`config.mk`:
```
export PLATFORM = ihp-sg13g2
export DESIGN_NAME = palette_fade_ctrl_flat
export DESIGN_NICKNAME = d
export VERILOG_FILES = /design/src/rtl/palette_fade_ctrl_if.sv /design/src/rtl/palette_fade_ctrl.sv /design/src/flat_wrapper.sv
export SDC_FILE = /design/constraint.sdc
export NUM_CORES = 1
export LEC_CHECK = 0
export BUFFER_PORTS_ARGS = -buffer_cell sg13g2_buf_2
export CAP_MARGIN = 10
export CORE_MARGIN = 25
export CORE_UTILIZATION = 54
export CTS_BUF_LIST = sg13g2_buf_16
export DETAILED_ROUTE_END_ITERATION = 6
export PLACE_DENSITY = 0.79
export SYNTH_ARGS = -nofsm -noshare
export SYNTH_HDL_FRONTEND = slang
export SYNTH_SLANG_ARGS = --single-unit
```
`constraint.sdc`:
```
create_clock -name Clk -period 3.07 [get_ports Clk]
set_input_delay 0.307 -clock Clk [delete_from_list [all_inputs] [get_ports Clk]]
set_output_delay 0.307 -clock Clk [all_outputs]
set_load 0.01 [all_outputs]
```
`src/rtl/palette_fade_ctrl_if.sv`:
```
// -----------------------------------------------------------------------------
// palette_fade_ctrl_if
//   Bundles the signals between the palette lookup/frame timing side and the
//   palette_fade_ctrl sequencer.
//
//   master : the surrounding video pipeline (drives requests, frame tick and the
//            looked-up palette colour; receives the scaled colour and status)
//   slave  : palette_fade_ctrl itself
//
//   frame_tick    one-cycle pulse per frame (vblank start)
//   fade_out_req  start fade to black (honoured only while fully bright)
//   fade_in_req   start fade from black (honoured only while black)
//   red/green/blue_in   4-bit palette colour
//   red/green/blue_out  4-bit scaled colour, registered
//   level         current brightness, 15 = full, 0 = black
//   busy          high while a fade is in progress
//   done          one-cycle pulse when a fade completes
// -----------------------------------------------------------------------------
`timescale 1ns/1ps

interface palette_fade_ctrl_if;
  logic       frame_tick;
  logic       fade_out_req;
  logic       fade_in_req;
  logic [3:0] red_in;
  logic [3:0] green_in;
  logic [3:0] blue_in;
  logic [3:0] red_out;
  logic [3:0] green_out;
  logic [3:0] blue_out;
  logic [3:0] level;
  logic       busy;
  logic       done;

  modport master (
    output frame_tick, fade_out_req, fade_in_req,
    output red_in, green_in, blue_in,
    input  red_out, green_out, blue_out,
    input  level, busy, done
  );

  modport slave (
    input  frame_tick, fade_out_req, fade_in_req,
    input  red_in, green_in, blue_in,
    output red_out, green_out, blue_out,
    output level, busy, done
  );
endinterface

```
`src/rtl/palette_fade_ctrl.sv`:
```
// -----------------------------------------------------------------------------
// palette_fade_ctrl
//   Screen fade sequencer sitting between the palette colour lookup and the VGA
//   output stage. The looked-up 4-bit RGB is scaled by a brightness level to
//   give fade-to-black and fade-from-black transitions. Brightness only changes
//   on frame_tick, so a frame is never drawn with two different levels.
//
// Parameters
//   FRAME_DIV    frame_ticks per brightness step (>= 1)
//   HOLD_FRAMES  frame_ticks spent black before an automatic fade-in
//                (only with FADE_AUTO_RETURN_EN)
//
// Ports
//   Clk    system clock
//   Reset  synchronous, active-high; wins over everything, mid-fade included
//   bus    palette_fade_ctrl_if.slave (requests, frame tick, RGB in/out,
//          level, busy, done)
//
// Build option
//   FADE_AUTO_RETURN_EN : when defined, the black screen is held for
//   HOLD_FRAMES frame_ticks and then fades back in by itself. When undefined,
//   black is held until fade_in_req and no hold counter exists.
// -----------------------------------------------------------------------------
`timescale 1ns/1ps

module palette_fade_ctrl #(
  parameter int FRAME_DIV   = 2,
  parameter int HOLD_FRAMES = 30
) (
  input logic                Clk,
  input logic                Reset,
  palette_fade_ctrl_if.slave bus
);

  localparam int DATA_W = 4;   // colour channel width
  localparam int COEF_W = 4;   // brightness level width

  localparam logic [COEF_W-1:0] LVL_MAX = '1;
  localparam logic [COEF_W-1:0] LVL_MIN = '0;

  localparam int DIV_W = (FRAME_DIV > 1) ? $clog2(FRAME_DIV) : 1;
  localparam logic [DIV_W-1:0] DIV_LAST = DIV_W'(FRAME_DIV - 1);

  // Parameter sanity: a zero divider or hold time has no meaning.
  if (FRAME_DIV < 1 || HOLD_FRAMES < 1) begin : g_param_check
    $error("palette_fade_ctrl: FRAME_DIV and HOLD_FRAMES must be >= 1");
  end

  typedef enum logic [1:0] {
    ST_BRIGHT     = 2'd0,
    ST_FADING_OUT = 2'd1,
    ST_BLACK      = 2'd2,
    ST_FADING_IN  = 2'd3
  } state_t;

  state_t              state_q, state_nxt;
  logic [COEF_W-1:0]   level_q, level_nxt;
  logic [DIV_W-1:0]    div_q,   div_nxt;
  logic                busy_q,  busy_nxt;
  logic                done_q,  done_nxt;

`ifdef FADE_AUTO_RETURN_EN
  localparam int HOLD_W = (HOLD_FRAMES > 1) ? $clog2(HOLD_FRAMES) : 1;
  localparam logic [HOLD_W-1:0] HOLD_LAST = HOLD_W'(HOLD_FRAMES - 1);
  logic [HOLD_W-1:0]   hold_q, hold_nxt;
`endif

  logic [DATA_W-1:0]   red_p1, green_p1, blue_p1;

  // c * (level + 1) >> 4: level 15 is a pass-through, level 0 gives black.
  // The product never exceeds 15 * 16 = 240, so the top bit stays clear.
  function automatic logic [DATA_W-1:0] scale_chan(
    input logic [DATA_W-1:0] c,
    input logic [COEF_W-1:0] lvl
  );
    logic [COEF_W:0]          gain;
    logic [DATA_W+COEF_W:0]   prod;
    gain = {1'b0, lvl} + (COEF_W+1)'(1);
    prod = {{(COEF_W+1){1'b0}}, c} * {{DATA_W{1'b0}}, gain};
    return prod[COEF_W +: DATA_W];
  endfunction

  // Next-state / next-control logic.
  always_comb begin
    state_nxt = state_q;
    level_nxt = level_q;
    div_nxt   = div_q;
    done_nxt  = 1'b0;
`ifdef FADE_AUTO_RETURN_EN
    hold_nxt  = hold_q;
`endif

    unique case (state_q)
      ST_BRIGHT: begin
        // A simultaneous fade_in_req is meaningless here and is dropped.
        if (bus.fade_out_req) begin
          state_nxt = ST_FADING_OUT;
          div_nxt   = '0;
        end
      end

      ST_FADING_OUT: begin
        if (bus.frame_tick) begin
          if (div_q == DIV_LAST) begin
            div_nxt = '0;
            if (level_q != LVL_MIN) begin
              level_nxt = level_q - COEF_W'(1);
            end
            if (level_q <= COEF_W'(1)) begin
              state_nxt = ST_BLACK;
              done_nxt  = 1'b1;
`ifdef FADE_AUTO_RETURN_EN
              hold_nxt  = '0;
`endif
            end
          end else begin
            div_nxt = div_q + DIV_W'(1);
          end
        end
      end

      ST_BLACK: begin
        // The tick that coincides with acceptance is not counted toward the
        // first brightness step.
        if (bus.fade_in_req) begin
          state_nxt = ST_FADING_IN;
          div_nxt   = '0;
`ifdef FADE_AUTO_RETURN_EN
          hold_nxt  = '0;
        end else if (bus.frame_tick) begin
          if (hold_q == HOLD_LAST) begin
            state_nxt = ST_FADING_IN;
            div_nxt   = '0;
            hold_nxt  = '0;
          end else begin
            hold_nxt = hold_q + HOLD_W'(1);
          end
`endif
        end
      end

      ST_FADING_IN: begin
        if (bus.frame_tick) begin
          if (div_q == DIV_LAST) begin
            div_nxt = '0;
            if (level_q != LVL_MAX) begin
              level_nxt = level_q + COEF_W'(1);
            end
            if (level_q >= (LVL_MAX - COEF_W'(1))) begin
              state_nxt = ST_BRIGHT;
              done_nxt  = 1'b1;
            end
          end else begin
            div_nxt = div_q + DIV_W'(1);
          end
        end
      end

      default: begin
        state_nxt = ST_BRIGHT;
        level_nxt = LVL_MAX;
        div_nxt   = '0;
      end
    endcase

    // busy is registered from the next state so it tracks state_q exactly.
    busy_nxt = (state_nxt == ST_FADING_OUT) || (state_nxt == ST_FADING_IN);
  end

  // ---- stage p1: control registers and scaled colour ----
  always_ff @(posedge Clk) begin
    if (Reset) begin
      state_q  <= ST_BRIGHT;
      level_q  <= LVL_MAX;
      div_q    <= '0;
      busy_q   <= 1'b0;
      done_q   <= 1'b0;
`ifdef FADE_AUTO_RETURN_EN
      hold_q   <= '0;
`endif
      red_p1   <= '0;
      green_p1 <= '0;
      blue_p1  <= '0;
    end else begin
      state_q  <= state_nxt;
      level_q  <= level_nxt;
      div_q    <= div_nxt;
      busy_q   <= busy_nxt;
      done_q   <= done_nxt;
`ifdef FADE_AUTO_RETURN_EN
      hold_q   <= hold_nxt;
`endif
      // Scaled with the level held at the start of this cycle.
      red_p1   <= scale_chan(bus.red_in,   level_q);
      green_p1 <= scale_chan(bus.green_in, level_q);
      blue_p1  <= scale_chan(bus.blue_in,  level_q);
    end
  end

  assign bus.red_out   = red_p1;
  assign bus.green_out = green_p1;
  assign bus.blue_out  = blue_p1;
  assign bus.level     = level_q;
  assign bus.busy      = busy_q;
  assign bus.done      = done_q;

endmodule
```
`src/flat_wrapper.sv`:
```
// flat-port wrapper written by rule: the top's interface ports become plain ports
module palette_fade_ctrl_flat 
#(
  parameter int FRAME_DIV   = 2,
  parameter int HOLD_FRAMES = 30
)
  (Clk, Reset, bus_frame_tick, bus_fade_out_req, bus_fade_in_req, bus_red_in, bus_green_in, bus_blue_in, bus_red_out, bus_green_out, bus_blue_out, bus_level, bus_busy, bus_done);
  palette_fade_ctrl_if bus_i ();
  input logic Clk;
  input logic Reset;
  input wire logic [$bits(bus_i.frame_tick)-1:0] bus_frame_tick;
  input wire logic [$bits(bus_i.fade_out_req)-1:0] bus_fade_out_req;
  input wire logic [$bits(bus_i.fade_in_req)-1:0] bus_fade_in_req;
  input wire logic [$bits(bus_i.red_in)-1:0] bus_red_in;
  input wire logic [$bits(bus_i.green_in)-1:0] bus_green_in;
  input wire logic [$bits(bus_i.blue_in)-1:0] bus_blue_in;
  output wire logic [$bits(bus_i.red_out)-1:0] bus_red_out;
  output wire logic [$bits(bus_i.green_out)-1:0] bus_green_out;
  output wire logic [$bits(bus_i.blue_out)-1:0] bus_blue_out;
  output wire logic [$bits(bus_i.level)-1:0] bus_level;
  output wire logic [$bits(bus_i.busy)-1:0] bus_busy;
  output wire logic [$bits(bus_i.done)-1:0] bus_done;
  assign bus_i.frame_tick = bus_frame_tick;
  assign bus_i.fade_out_req = bus_fade_out_req;
  assign bus_i.fade_in_req = bus_fade_in_req;
  assign bus_i.red_in = bus_red_in;
  assign bus_i.green_in = bus_green_in;
  assign bus_i.blue_in = bus_blue_in;
  assign bus_red_out = bus_i.red_out;
  assign bus_green_out = bus_i.green_out;
  assign bus_blue_out = bus_i.blue_out;
  assign bus_level = bus_i.level;
  assign bus_busy = bus_i.busy;
  assign bus_done = bus_i.done;
  palette_fade_ctrl #(.FRAME_DIV(FRAME_DIV), .HOLD_FRAMES(HOLD_FRAMES)) u_core (.Clk(Clk), .Reset(Reset), .bus(bus_i));
endmodule
```
==> flow_metrics.py, run 1 <==
metrics = {
    "status": {
        "outcome": "completed",
    },
    "worst_setup_path": {
        "rrSetupSlack_ns": 1.11,
        "crit_fanout": 7,
        "cp_data_arrival_time_ns": 1.98,
        "critPathLaunchType": "flop",
        "crit_start": "u_core.bus.level[1]",
        "critical_path_class": "reg -> reg",
        "r2r_cells": 10,
        "r2r_end": "u_core.bus.red_out[2]",
        "r2r_start": "u_core.bus.level[1]",
        "end_kind": "flop",
        "critPathRequiredTime_ns": 3.09,
    },
    "hold_path": {
        "min_from": "u_core.div_q",
        "hold_path_end": "u_core.div_q",
        "holdPathStages": 2,
        "min_path_type": "reg -> reg",
    },
    "route": {
        "metal4_length_um": 926,
        "wl_metal3_mm": 5.42,
        "wl_per_cell_um": 22.6,
        "routed_wl_mm": 13.0,
        "drc": 0,
        "wl_metal2_mm": 6.69,
        "firstDrtPassIters": 5,
        "num_vias": 3830,
        "drtIter0Drc": 364,
        "routed_via_density": 6.63,
        "ant_nets": 0,
    },
    "timing": {
        "max_slew.worst_pin.slew_ns": 0.446,
        "maxSlewViolCount": 0,
        "finalSetupViolCount": 0,
        "min_period_ns": 1.96,
        "hold_viol": 0,
        "maxSlewHeadroom_pct": 82.2,
        "whs_ns": 0.311,
        "fanout_violations": 0,
        "rsz0062_at_grt": "no",
        "clock.fmax_mhz": 509,
        "setup_slack_ns": 1.11,
        "skew_ns": 0.00171,
        "fin_setup_tns_ns": 0,
        "period_share_pct": 64.0,
    },
    "final_layout": {
        "num-fill-cells": 637,
        "layout_common_cells": "o21ai_1, nor2_1, buf_1",
        "drive_gt1_share_pct": 8.30,
        "multi_input_area_um2": 4160,
        "area_delta_synth_final_pct": 8.81,
        "antenna_cells": 0,
        "seq_area_um2": 980,
        "final_common_cell": "o21ai_1",
        "final_nets": 597,
    },
    "synth": {
        "synth_top_cell_by_area": "dfrbpq_1",
        "syn_area_um2": 5790,
        "synthFlopType": "dfrbpq_1",
        "synthTopCellsByArea": "dfrbpq_1, o21ai_1, a21oi_1",
        "synth.avg_cell_area_um2": 11.3,
        "ys_warn_count": 1,
        "syn-instance-count": 514,
        "seq_area_frac_synth_pct": 16.9,
        "yosysTopAreaCellShare_pct": 16.9,
        "synth-seq-cells": 20,
        "yosysUniqueCellTypes": 36,
    },
    "pwr": {
        "sequentialPowerShare_pct": 44.5,
        "p_sw_share_pct": 20.2,
        "clock_power_share_pct": 39.9,
        "p_sw_mw": 0.163,
        "powerDensity_nw_per_um2": 128,
        "p_int_mw": 0.646,
        "combPwrFrac_pct": 15.6,
        "ir_worst_vdd_mv": 3.52,
        "power.leakage_nw": 287,
    },
    "run": {
        "drv_cap": 0,
    },
    "floorplanning": {
        "start_util_pct": 55.2,
        "tap_cells": 0,
        "dieHeight_um": 154,
        "die_w_um": 154,
        "dieArea_um2": 23600,
        "io_pins": 35,
        "core_area_um2": 10500,
        "std_cell_rows": 27,
    },
    "placed_design": {
        "post-place-ws_ns": 1.14,
        "port_buffers": 34,
        "dp_hpwl_mm": 10.5,
        "place_congestion": 0.490,
    },
    "clock_tree": {
        "insertion_delay_ns": 0.13,
        "clock_path_buffers": 2,
        "ctsResizeCount": 0,
        "cts_inserted_buffers": 5,
        "clkSlewWorstSetupHoldPaths_ns": 0.02,
        "hold_buffers": 0,
        "cts_setup_buffers": 0,
        "cts_tree": "done",
        "numClockSinks": 20,
        "cts-root-buf": "buf_16",
        "htree_levels": 2,
    },
    "global_routing": {
        "grt_usage_pct": 7.46,
        "antenna_found_initial": 0,
        "grt_pass1_vias": 3488,
        "overflow": 0,
        "grt_pass1_wl_mm": 21.4,
        "grt_max_degree": 9,
    },
}
==> layer usage <==
layer / GRT usage [%] / part of all wire [%] / vias up
Metal1: - / - / 1903
Metal2: 20.5 / 51 / 1715
Metal3: 10.4 / 42 / 206
Metal4: 0.154 / 7.1 / 6
Metal5: 0 / 0.10 / -
==> area by class of cell <==
type	instances	area share [%]
Clock buffer	5	3.60
Tie cell	20	2.30
Sequential cell	20	15.6
Timing Repair Buffer	90	11.3
Inverter	13	1.18
Multi-Input combinational cell	430	66.0
==> per-stage QoR <==
stage                     cell area [µm²]  std cells  power [mW]  util [%]
after global placement               6070        573       0.484      57.9
after floorplan                      5930        533       0.457         -
after detailed placement             6070        573       0.487      57.9
after CTS                            6300        578       0.813      60.1
final                                6300        578       0.809      60.1
after global routing                 6300        578       0.841      60.1
==> state kept, by name (all words and copies together) (netlist names) <==
register / cells
u_core.bus.green_out: 4
u_core.bus.red_out: 4
u_core.div_q: 1
u_core.bus.blue_out: 4
u_core.bus.busy: 1
u_core.bus.done: 1
u_core.bus.level: 4
u_core.state_q: 1
==> power groups by stage <==
stage                     clock (mW)  combinational (mW)  sequential (mW)
after CTS                      0.329               0.124            0.361
after floorplan                    0              0.0926            0.365
after global routing           0.340               0.140            0.361
after detailed placement           0               0.124            0.363
final                          0.323               0.126            0.360
after global placement             0               0.121            0.362
==> how the worst max path moves through the flow <==
stage,slack (ns),cells after the start,end
after global placement,1.21,10,u_core.bus.red_out[2]
after CTS,1.12,10,u_core.bus.red_out[2]
after global routing,0.92,10,u_core.bus.red_out[2]
after floorplan,1.51,10,u_core.bus.red_out[2]
final,1.11,10,u_core.bus.red_out[2]
after detailed placement,1.14,10,u_core.bus.red_out[2]
==> synthesized netlist by cell type, drive strengths merged (14+ instances only) <==
master   n
a22oi   21
buf     50
nor2b   20
o21ai   66
xnor2   24
nand2b  18
nor3    14
dfrbpq  20
nand2   51
nor2    57
and2    16
a21oi   52
nand3   25
==> kinds of logic after synthesis <==
logic type      synth area share [%]
compound gates                  26.5
xor+xnor                        7.27
buf+inv                         11.1
flops                           16.9
mux                             1.88
other cells                    0.125
simple gates                    36.2
==> worst max-delay path: stages, from the launching register on <==
cell and delay (ns):
dfrbpq_1 0.26, buf_1 0.18, nand2_1 0.09, nor2_1 0.30, buf_1 0.21, or4_1 0.12, nand4_1 0.23, a221oi_1 0.20
nor2_1 0.09, xnor2_1 0.12, nor2_2 0.05
No activity file was read; power rests on OpenSTA's default activity.
==> run 2, diff against run 1 <==
- ABC_AREA: default -> 1
- PLACE_DENSITY: 0.79 -> 0.84
- clock period: 3.07 -> 1.8 ns (I/O delays scaled with it)
==> run 2 against run 1 <==
Effect of this change: flip-flop and latch count did not move; clock skew fell by 0.00088 ns; cell count fell by 23%; non-clock buffer count fell by 32; global-route usage fell by 1.6 points; combinational power rose by 53%; register-to-register slack got worse by 0.96 ns; first-iteration DRC count fell by 47%; via count fell by 34%; worst setup slack got worse by 0.96 ns; total power rose by 68%; critical endpoint is now u_core.bus.blue_out[1].
==> flow_metrics.py, run 2 <==
metrics = {
    "floorplanning": {
        "io_pins": 35,
        "dieArea_um2": 18800,
        "dieHeight_um": 137,
        "core_area_um2": 7190,
        "tap_cells": 0,
        "std_cell_rows": 22,
        "die_w_um": 137,
        "start_util_pct": 56.9,
    },
    "timing": {
        "finalSetupViolCount": 0,
        "skew_ns": 0.000835,
        "fanout_violations": 0,
        "setup_slack_ns": 0.143,
        "fin_setup_tns_ns": 0,
        "period_share_pct": 92.0,
        "max_slew.worst_pin.slew_ns": 0.378,
        "clock.fmax_mhz": 604,
        "min_period_ns": 1.66,
        "hold_viol": 0,
        "maxSlewHeadroom_pct": 84.9,
        "maxSlewViolCount": 0,
    },
    "synth": {
        "yosysUniqueCellTypes": 27,
        "synth_top_cell_by_area": "dfrbpq_1",
        "synth.avg_cell_area_um2": 11.0,
        "synth_most_common_cell": "nand2_1",
        "ys_warn_count": 1,
        "syn_area_um2": 4090,
        "synth-seq-cells": 20,
        "synthFlopType": "dfrbpq_1",
        "seq_area_frac_synth_pct": 24.0,
        "yosys-top-cells-count": "nand2_1, nand3_1, inv_1",
        "synthTopCellsByArea": "dfrbpq_1, nand2_1, nand3_1",
        "yosysTopAreaCellShare_pct": 24.0,
        "syn-instance-count": 373,
    },
    "route": {
        "ant_nets": 0,
        "routed_wl_mm": 8.42,
        "routed_via_density": 5.67,
        "firstDrtPassIters": 4,
        "drtIter0Drc": 193,
        "num_vias": 2535,
        "drc": 0,
        "wl_per_cell_um": 18.8,
    },
    "pwr": {
        "ir_worst_vdd_mv": 2.89,
        "total_power_mw": 1.36,
        "power.leakage_nw": 162,
        "powerDensity_nw_per_um2": 279,
    },
    "global_routing": {
        "grt_pass1_wl_mm": 13.5,
        "grt_usage_pct": 5.87,
        "grt_max_degree": 9,
        "antenna_found_initial": 0,
        "grt_pass1_vias": 2357,
        "overflow": 0,
    },
    "final_layout": {
        "drive_gt1_share_pct": 19.9,
        "final_common_cell": "nand2_1",
        "final_util_pct": 67.6,
        "layout_common_cells": "nand2_1, nand3_1, inv_1",
        "antenna_cells": 0,
        "final_nets": 466,
        "fin_cells": 447,
        "area_delta_synth_final_pct": 18.9,
    },
    "worst_setup_path": {
        "cp_data_arrival_time_ns": 1.66,
        "end_kind": "flop",
        "r2r_end": "u_core.bus.blue_out[1]",
        "critPathLaunchType": "flop",
        "r2r_start": "u_core.bus.level[0]",
        "rrSetupSlack_ns": 0.14,
        "r2r_cells": 14,
        "critPathRequiredTime_ns": 1.80,
        "crit_start": "u_core.bus.level[0]",
        "crit_fanout": 8,
        "critical_path_class": "reg -> reg",
    },
    "hold_path": {
        "min_path_type": "in -> reg",
        "min_from": "Reset",
        "hold_path_end": "u_core.div_q",
        "holdPathStages": 2,
    },
    "clock_tree": {
        "cts_tree": "done",
        "clkSlewWorstSetupHoldPaths_ns": 0.02,
        "hold_buffers": 0,
        "htree_levels": 2,
        "cts-root-buf": "buf_16",
        "clock_path_buffers": 2,
        "insertion_delay_ns": 0.13,
        "numClockSinks": 20,
        "cts_inserted_buffers": 5,
    },
    "placed_design": {
        "port_buffers": 34,
        "dp_cells": 435,
        "place_congestion": 0.472,
        "dp_hpwl_mm": 6.83,
        "post-place-ws_ns": 0.00731,
    },
    "run": {
        "drv_cap": 0,
    },
    "status": {
        "outcome": "completed",
    },
}
[run 2: cells by family after synthesis]
family	synth area share (%)
flops	24.0
xor+xnor	4.97
compound gates	12.6
other cells	0.178
simple gates	48.1
buf+inv	10.3
[run 2: worst max-delay path by stage]
stage | endpoint | cells after the start | slack (ns)
after global routing | u_core.bus.blue_out[2] | 15 | -0.01
after global placement | u_core.bus.green_out[2] | 14 | 0.12
after detailed placement | u_core.bus.green_out[2] | 14 | 0.007
after CTS | u_core.bus.green_out[2] | 15 | 0.08
final | u_core.bus.blue_out[1] | 14 | 0.14
after floorplan | u_core.bus.blue_out[2] | 14 | 0.32
[run 2: cell type report]
| type | instances | area (µm²) |
|---|---|---|
| multi-input combinational | 295 | 2730 |
| inverter | 49 | 276 |
| tie | 20 | 145 |
| timing repair buffer | 58 | 494 |
| sequential | 20 | 985 |
| clock buffer | 5 | 227 |
| fill | 411 | 2330 |
[run 2: where the power goes]
part	total, mW	internal [mW]	switching, mW
clock	0.540	0.403	0.137
combinational	0.193	0.0783	0.115
sequential	0.623	0.618	0.00576
[run 2: layer usage]
layer / up-vias / track usage (%) / wire, µm
Metal1: 1372 / - / -
Metal2: 1089 / 15.1 / 4630
Metal3: 74 / 9.01 / 3410
Metal4: 0 / 0 / 375
Metal5: - / 0 / 0
[run 2: worst max-delay path, cell delays in order, from the launching register on]
cell and delay (ns):
dfrbpq_2 0.23, buf_2 0.12, xor2_1 0.12, buf_2 0.12
nand2_1 0.05, nand2_1 0.07, nand2_1 0.08, nand2_1 0.06
nand3_1 0.12, a21oi_2 0.11, nand3_1 0.11, buf_1 0.10
a21oi_2 0.08, nor2b_1 0.06, nor3_1 0.09
[run 2: repair_timing]
item,4_1_cts,5_1_grt
setup buffers,2,5
gates resized for setup,0,15
setup endpoints to repair,1,12
pin swaps,0,6
[run 2: metrics by stage]
stage / hold slack [ns] / instance area [µm²]
after global routing: 0.228 / 4860
after detailed placement: 0.304 / 4520
after global placement: 0.293 / 4520
after floorplan: 0.285 / 4230
final: 0.226 / 4860
after CTS: 0.218 / 4760
==> run 3, diff against run 2 <==
--- a/config.mk
+++ b/config.mk
@@ -7,5 +7,5 @@
 export LEC_CHECK = 0
 export ABC_AREA = 1
-export BUFFER_PORTS_ARGS = -buffer_cell sg13g2_buf_2
+export BUFFER_PORTS_ARGS = -buffer_cell sg13g2_buf_1
 export CAP_MARGIN = 10
 export CORE_MARGIN = 25
==> constraint.sdc (replaced) <==
create_clock -name Clk -period 1.8 [get_ports Clk]
set_input_delay 0.09 -clock Clk [delete_from_list [all_inputs] [get_ports Clk]]
set_output_delay 0.09 -clock Clk [all_outputs]
set_load 0.01 [all_outputs]
==> run 3 against run 2 <==
Effect of this change: first-iteration DRC count increased by 39%; non-clock buffer count increased by 1; worst setup slack improved by 0.0061 ns; clock power increased by 1%; design area decreased by 1.3%; register-to-register slack about the same; total power decreased by 0.24%; global-route usage decreased by 0.057 points; cell count increased by 0.22%; critical path depth decreased by 1; critical endpoint is now u_core.bus.green_out[2].
==> flow_metrics.py, run 3 (synthesis gave the netlist of run 2 again) <==
metrics = {
    "status": {
        "outcome": "completed",
    },
    "pwr": {
        "combPwrFrac_pct": 13.6,
        "p_int_mw": 1.09,
        "clock_power_share_pct": 40.4,
        "p_sw_share_pct": 19.3,
        "ir_worst_vdd_mv": 2.10,
        "powerDensity_nw_per_um2": 282,
        "total_power_mw": 1.35,
        "p_sw_mw": 0.262,
        "power.leakage_nw": 173,
        "sequentialPowerShare_pct": 46.0,
    },
    "timing": {
        "fanout_violations": 0,
        "maxSlewHeadroom_pct": 89.3,
        "whs_ns": 0.161,
        "setup_slack_ns": 0.149,
        "skew_ns": 0.00116,
        "min_period_ns": 1.65,
        "hold_viol": 0,
        "fin_setup_tns_ns": 0,
        "maxSlewViolCount": 0,
        "finalSetupViolCount": 0,
        "clock.fmax_mhz": 606,
        "max_slew.worst_pin.slew_ns": 0.268,
        "period_share_pct": 91.7,
    },
    "final_layout": {
        "fin_cells": 448,
        "drive_gt1_share_pct": 11.4,
        "fin_area_um2": 4800,
        "final_common_cell": "nand2_1",
        "num-fill-cells": 386,
        "antenna_cells": 0,
        "layout_common_cells": "nand2_1, buf_1, nand3_1",
        "area_delta_synth_final_pct": 17.3,
        "final_nets": 467,
        "final_util_pct": 66.7,
    },
    "route": {
        "num_vias": 2580,
        "wl_metal3_mm": 3.51,
        "wl_per_cell_um": 18.6,
        "wl_metal2_mm": 4.26,
        "routed_via_density": 5.76,
        "ant_nets": 0,
        "routed_wl_mm": 8.34,
        "firstDrtPassIters": 5,
        "drtIter0Drc": 269,
        "metal4_length_um": 582,
        "dr.max_layer_used": "Metal4",
        "drc": 0,
    },
    "hold_path": {
        "min_path_type": "in -> reg",
        "hold_path_end": "u_core.div_q",
        "min_from": "bus_frame_tick",
        "holdPathStages": 3,
    },
    "placed_design": {
        "post-place-ws_ns": 0.0288,
        "place_congestion": 0.468,
        "dp_cells": 434,
        "port_buffers": 34,
        "dp_hpwl_mm": 6.85,
        "dpl-instance-area_um2": 4450,
    },
    "clock_tree": {
        "cts_inserted_buffers": 5,
        "cts_tree": "done",
        "htree_levels": 2,
        "clkSlewWorstSetupHoldPaths_ns": 0.02,
        "hold_buffers": 0,
        "insertion_delay_ns": 0.13,
        "clock_path_buffers": 2,
        "numClockSinks": 20,
        "cts-root-buf": "buf_16",
    },
    "floorplanning": {
        "die_w_um": 137,
        "start_util_pct": 56.9,
        "dieArea_um2": 18800,
        "tap_cells": 0,
        "std_cell_rows": 22,
        "io_pins": 35,
        "core_area_um2": 7190,
        "dieHeight_um": 137,
    },
    "worst_setup_path": {
        "critPathRequiredTime_ns": 1.81,
        "crit_chain": "nand3_1, nand2b_2, nand2_2, buf_1, nor2_1, xnor2_1, nand2_1, xnor2_1, nor2_1, nor2_1, nor2b_1, nor3_2, nor2b_1",
        "slowest_stage": "dfrbpq_2",
        "r2r_end": "u_core.bus.green_out[2]",
        "r2r_cells": 13,
        "crit_fanout": 7,
        "cp_slowest_stage_delay_ns": 0.22,
        "crit_top_cell": "nor2_1",
        "critPathLaunchType": "flop",
        "cp_data_arrival_time_ns": 1.66,
        "end_kind": "flop",
        "rrSetupSlack_ns": 0.15,
        "critical_path_class": "reg -> reg",
        "r2r_start": "u_core.bus.level[1]",
    },
    "global_routing": {
        "grt_max_degree": 9,
        "grt_pass1_wl_mm": 13.2,
        "grt_pass1_vias": 2392,
        "grt_usage_pct": 5.81,
        "overflow": 0,
        "antenna_found_initial": 0,
    },
    "run": {
        "drv_cap": 0,
    },
}
[run 3: how the worst max path moves through the flow]
stage                             start                 endpoint  slack (ns)  depth (start not counted)
floorplan           u_core.bus.level[0]   u_core.bus.blue_out[2]        0.32                         14
global placement    u_core.bus.level[1]    u_core.bus.red_out[1]         0.1                         12
detailed placement  u_core.bus.level[1]    u_core.bus.red_out[1]        0.03                         12
CTS                 u_core.bus.level[1]    u_core.bus.red_out[1]        0.02                         12
global route        u_core.bus.level[1]   u_core.bus.blue_out[2]      -0.005                         15
finish              u_core.bus.level[1]  u_core.bus.green_out[2]        0.15                         13
[run 3: cell type report]
cell class                 instances  area, µm²  area share [%]
clock buffer                       5        227            4.73
inverter                          49        276            5.75
multi-input combinational        295       2710            56.6
sequential                        20        985            20.5
tie                               20        145            3.03
timing repair buffer              59        450            9.38
[run 3: repair_timing]
| action | 4_1_cts | 5_1_grt |
|---|---|---|
| endpoints found under the setup margin | 0 | 12 |
| setup buffers | 0 | 9 |
| gates resized for setup | 0 | 13 |
[run 3: worst max-delay path: cells and delay by family (launching register included)]
kind	cells	cell delay, ns
xor gates and xnor gates	2	0.23
buffers and inverters	1	0.10
DFF	1	0.22
and+or+nand+nor	10	1.00
[run 3: power groups by stage]
stage | registers [mW] | clock network (mW) | logic, mW
after CTS | 0.622 | 0.555 | 0.178
after detailed placement | 0.626 | 0 | 0.178
after global routing | 0.624 | 0.576 | 0.206
final | 0.623 | 0.547 | 0.184
after global placement | 0.625 | 0 | 0.173
after floorplan | 0.631 | 0 | 0.121
[run 3: routing by layer]
metal   vias up  GRT usage [%]
Metal1     1370              -
Metal4        0         0.0708
Metal5        -              0
Metal3      116           8.59
Metal2     1094           15.3
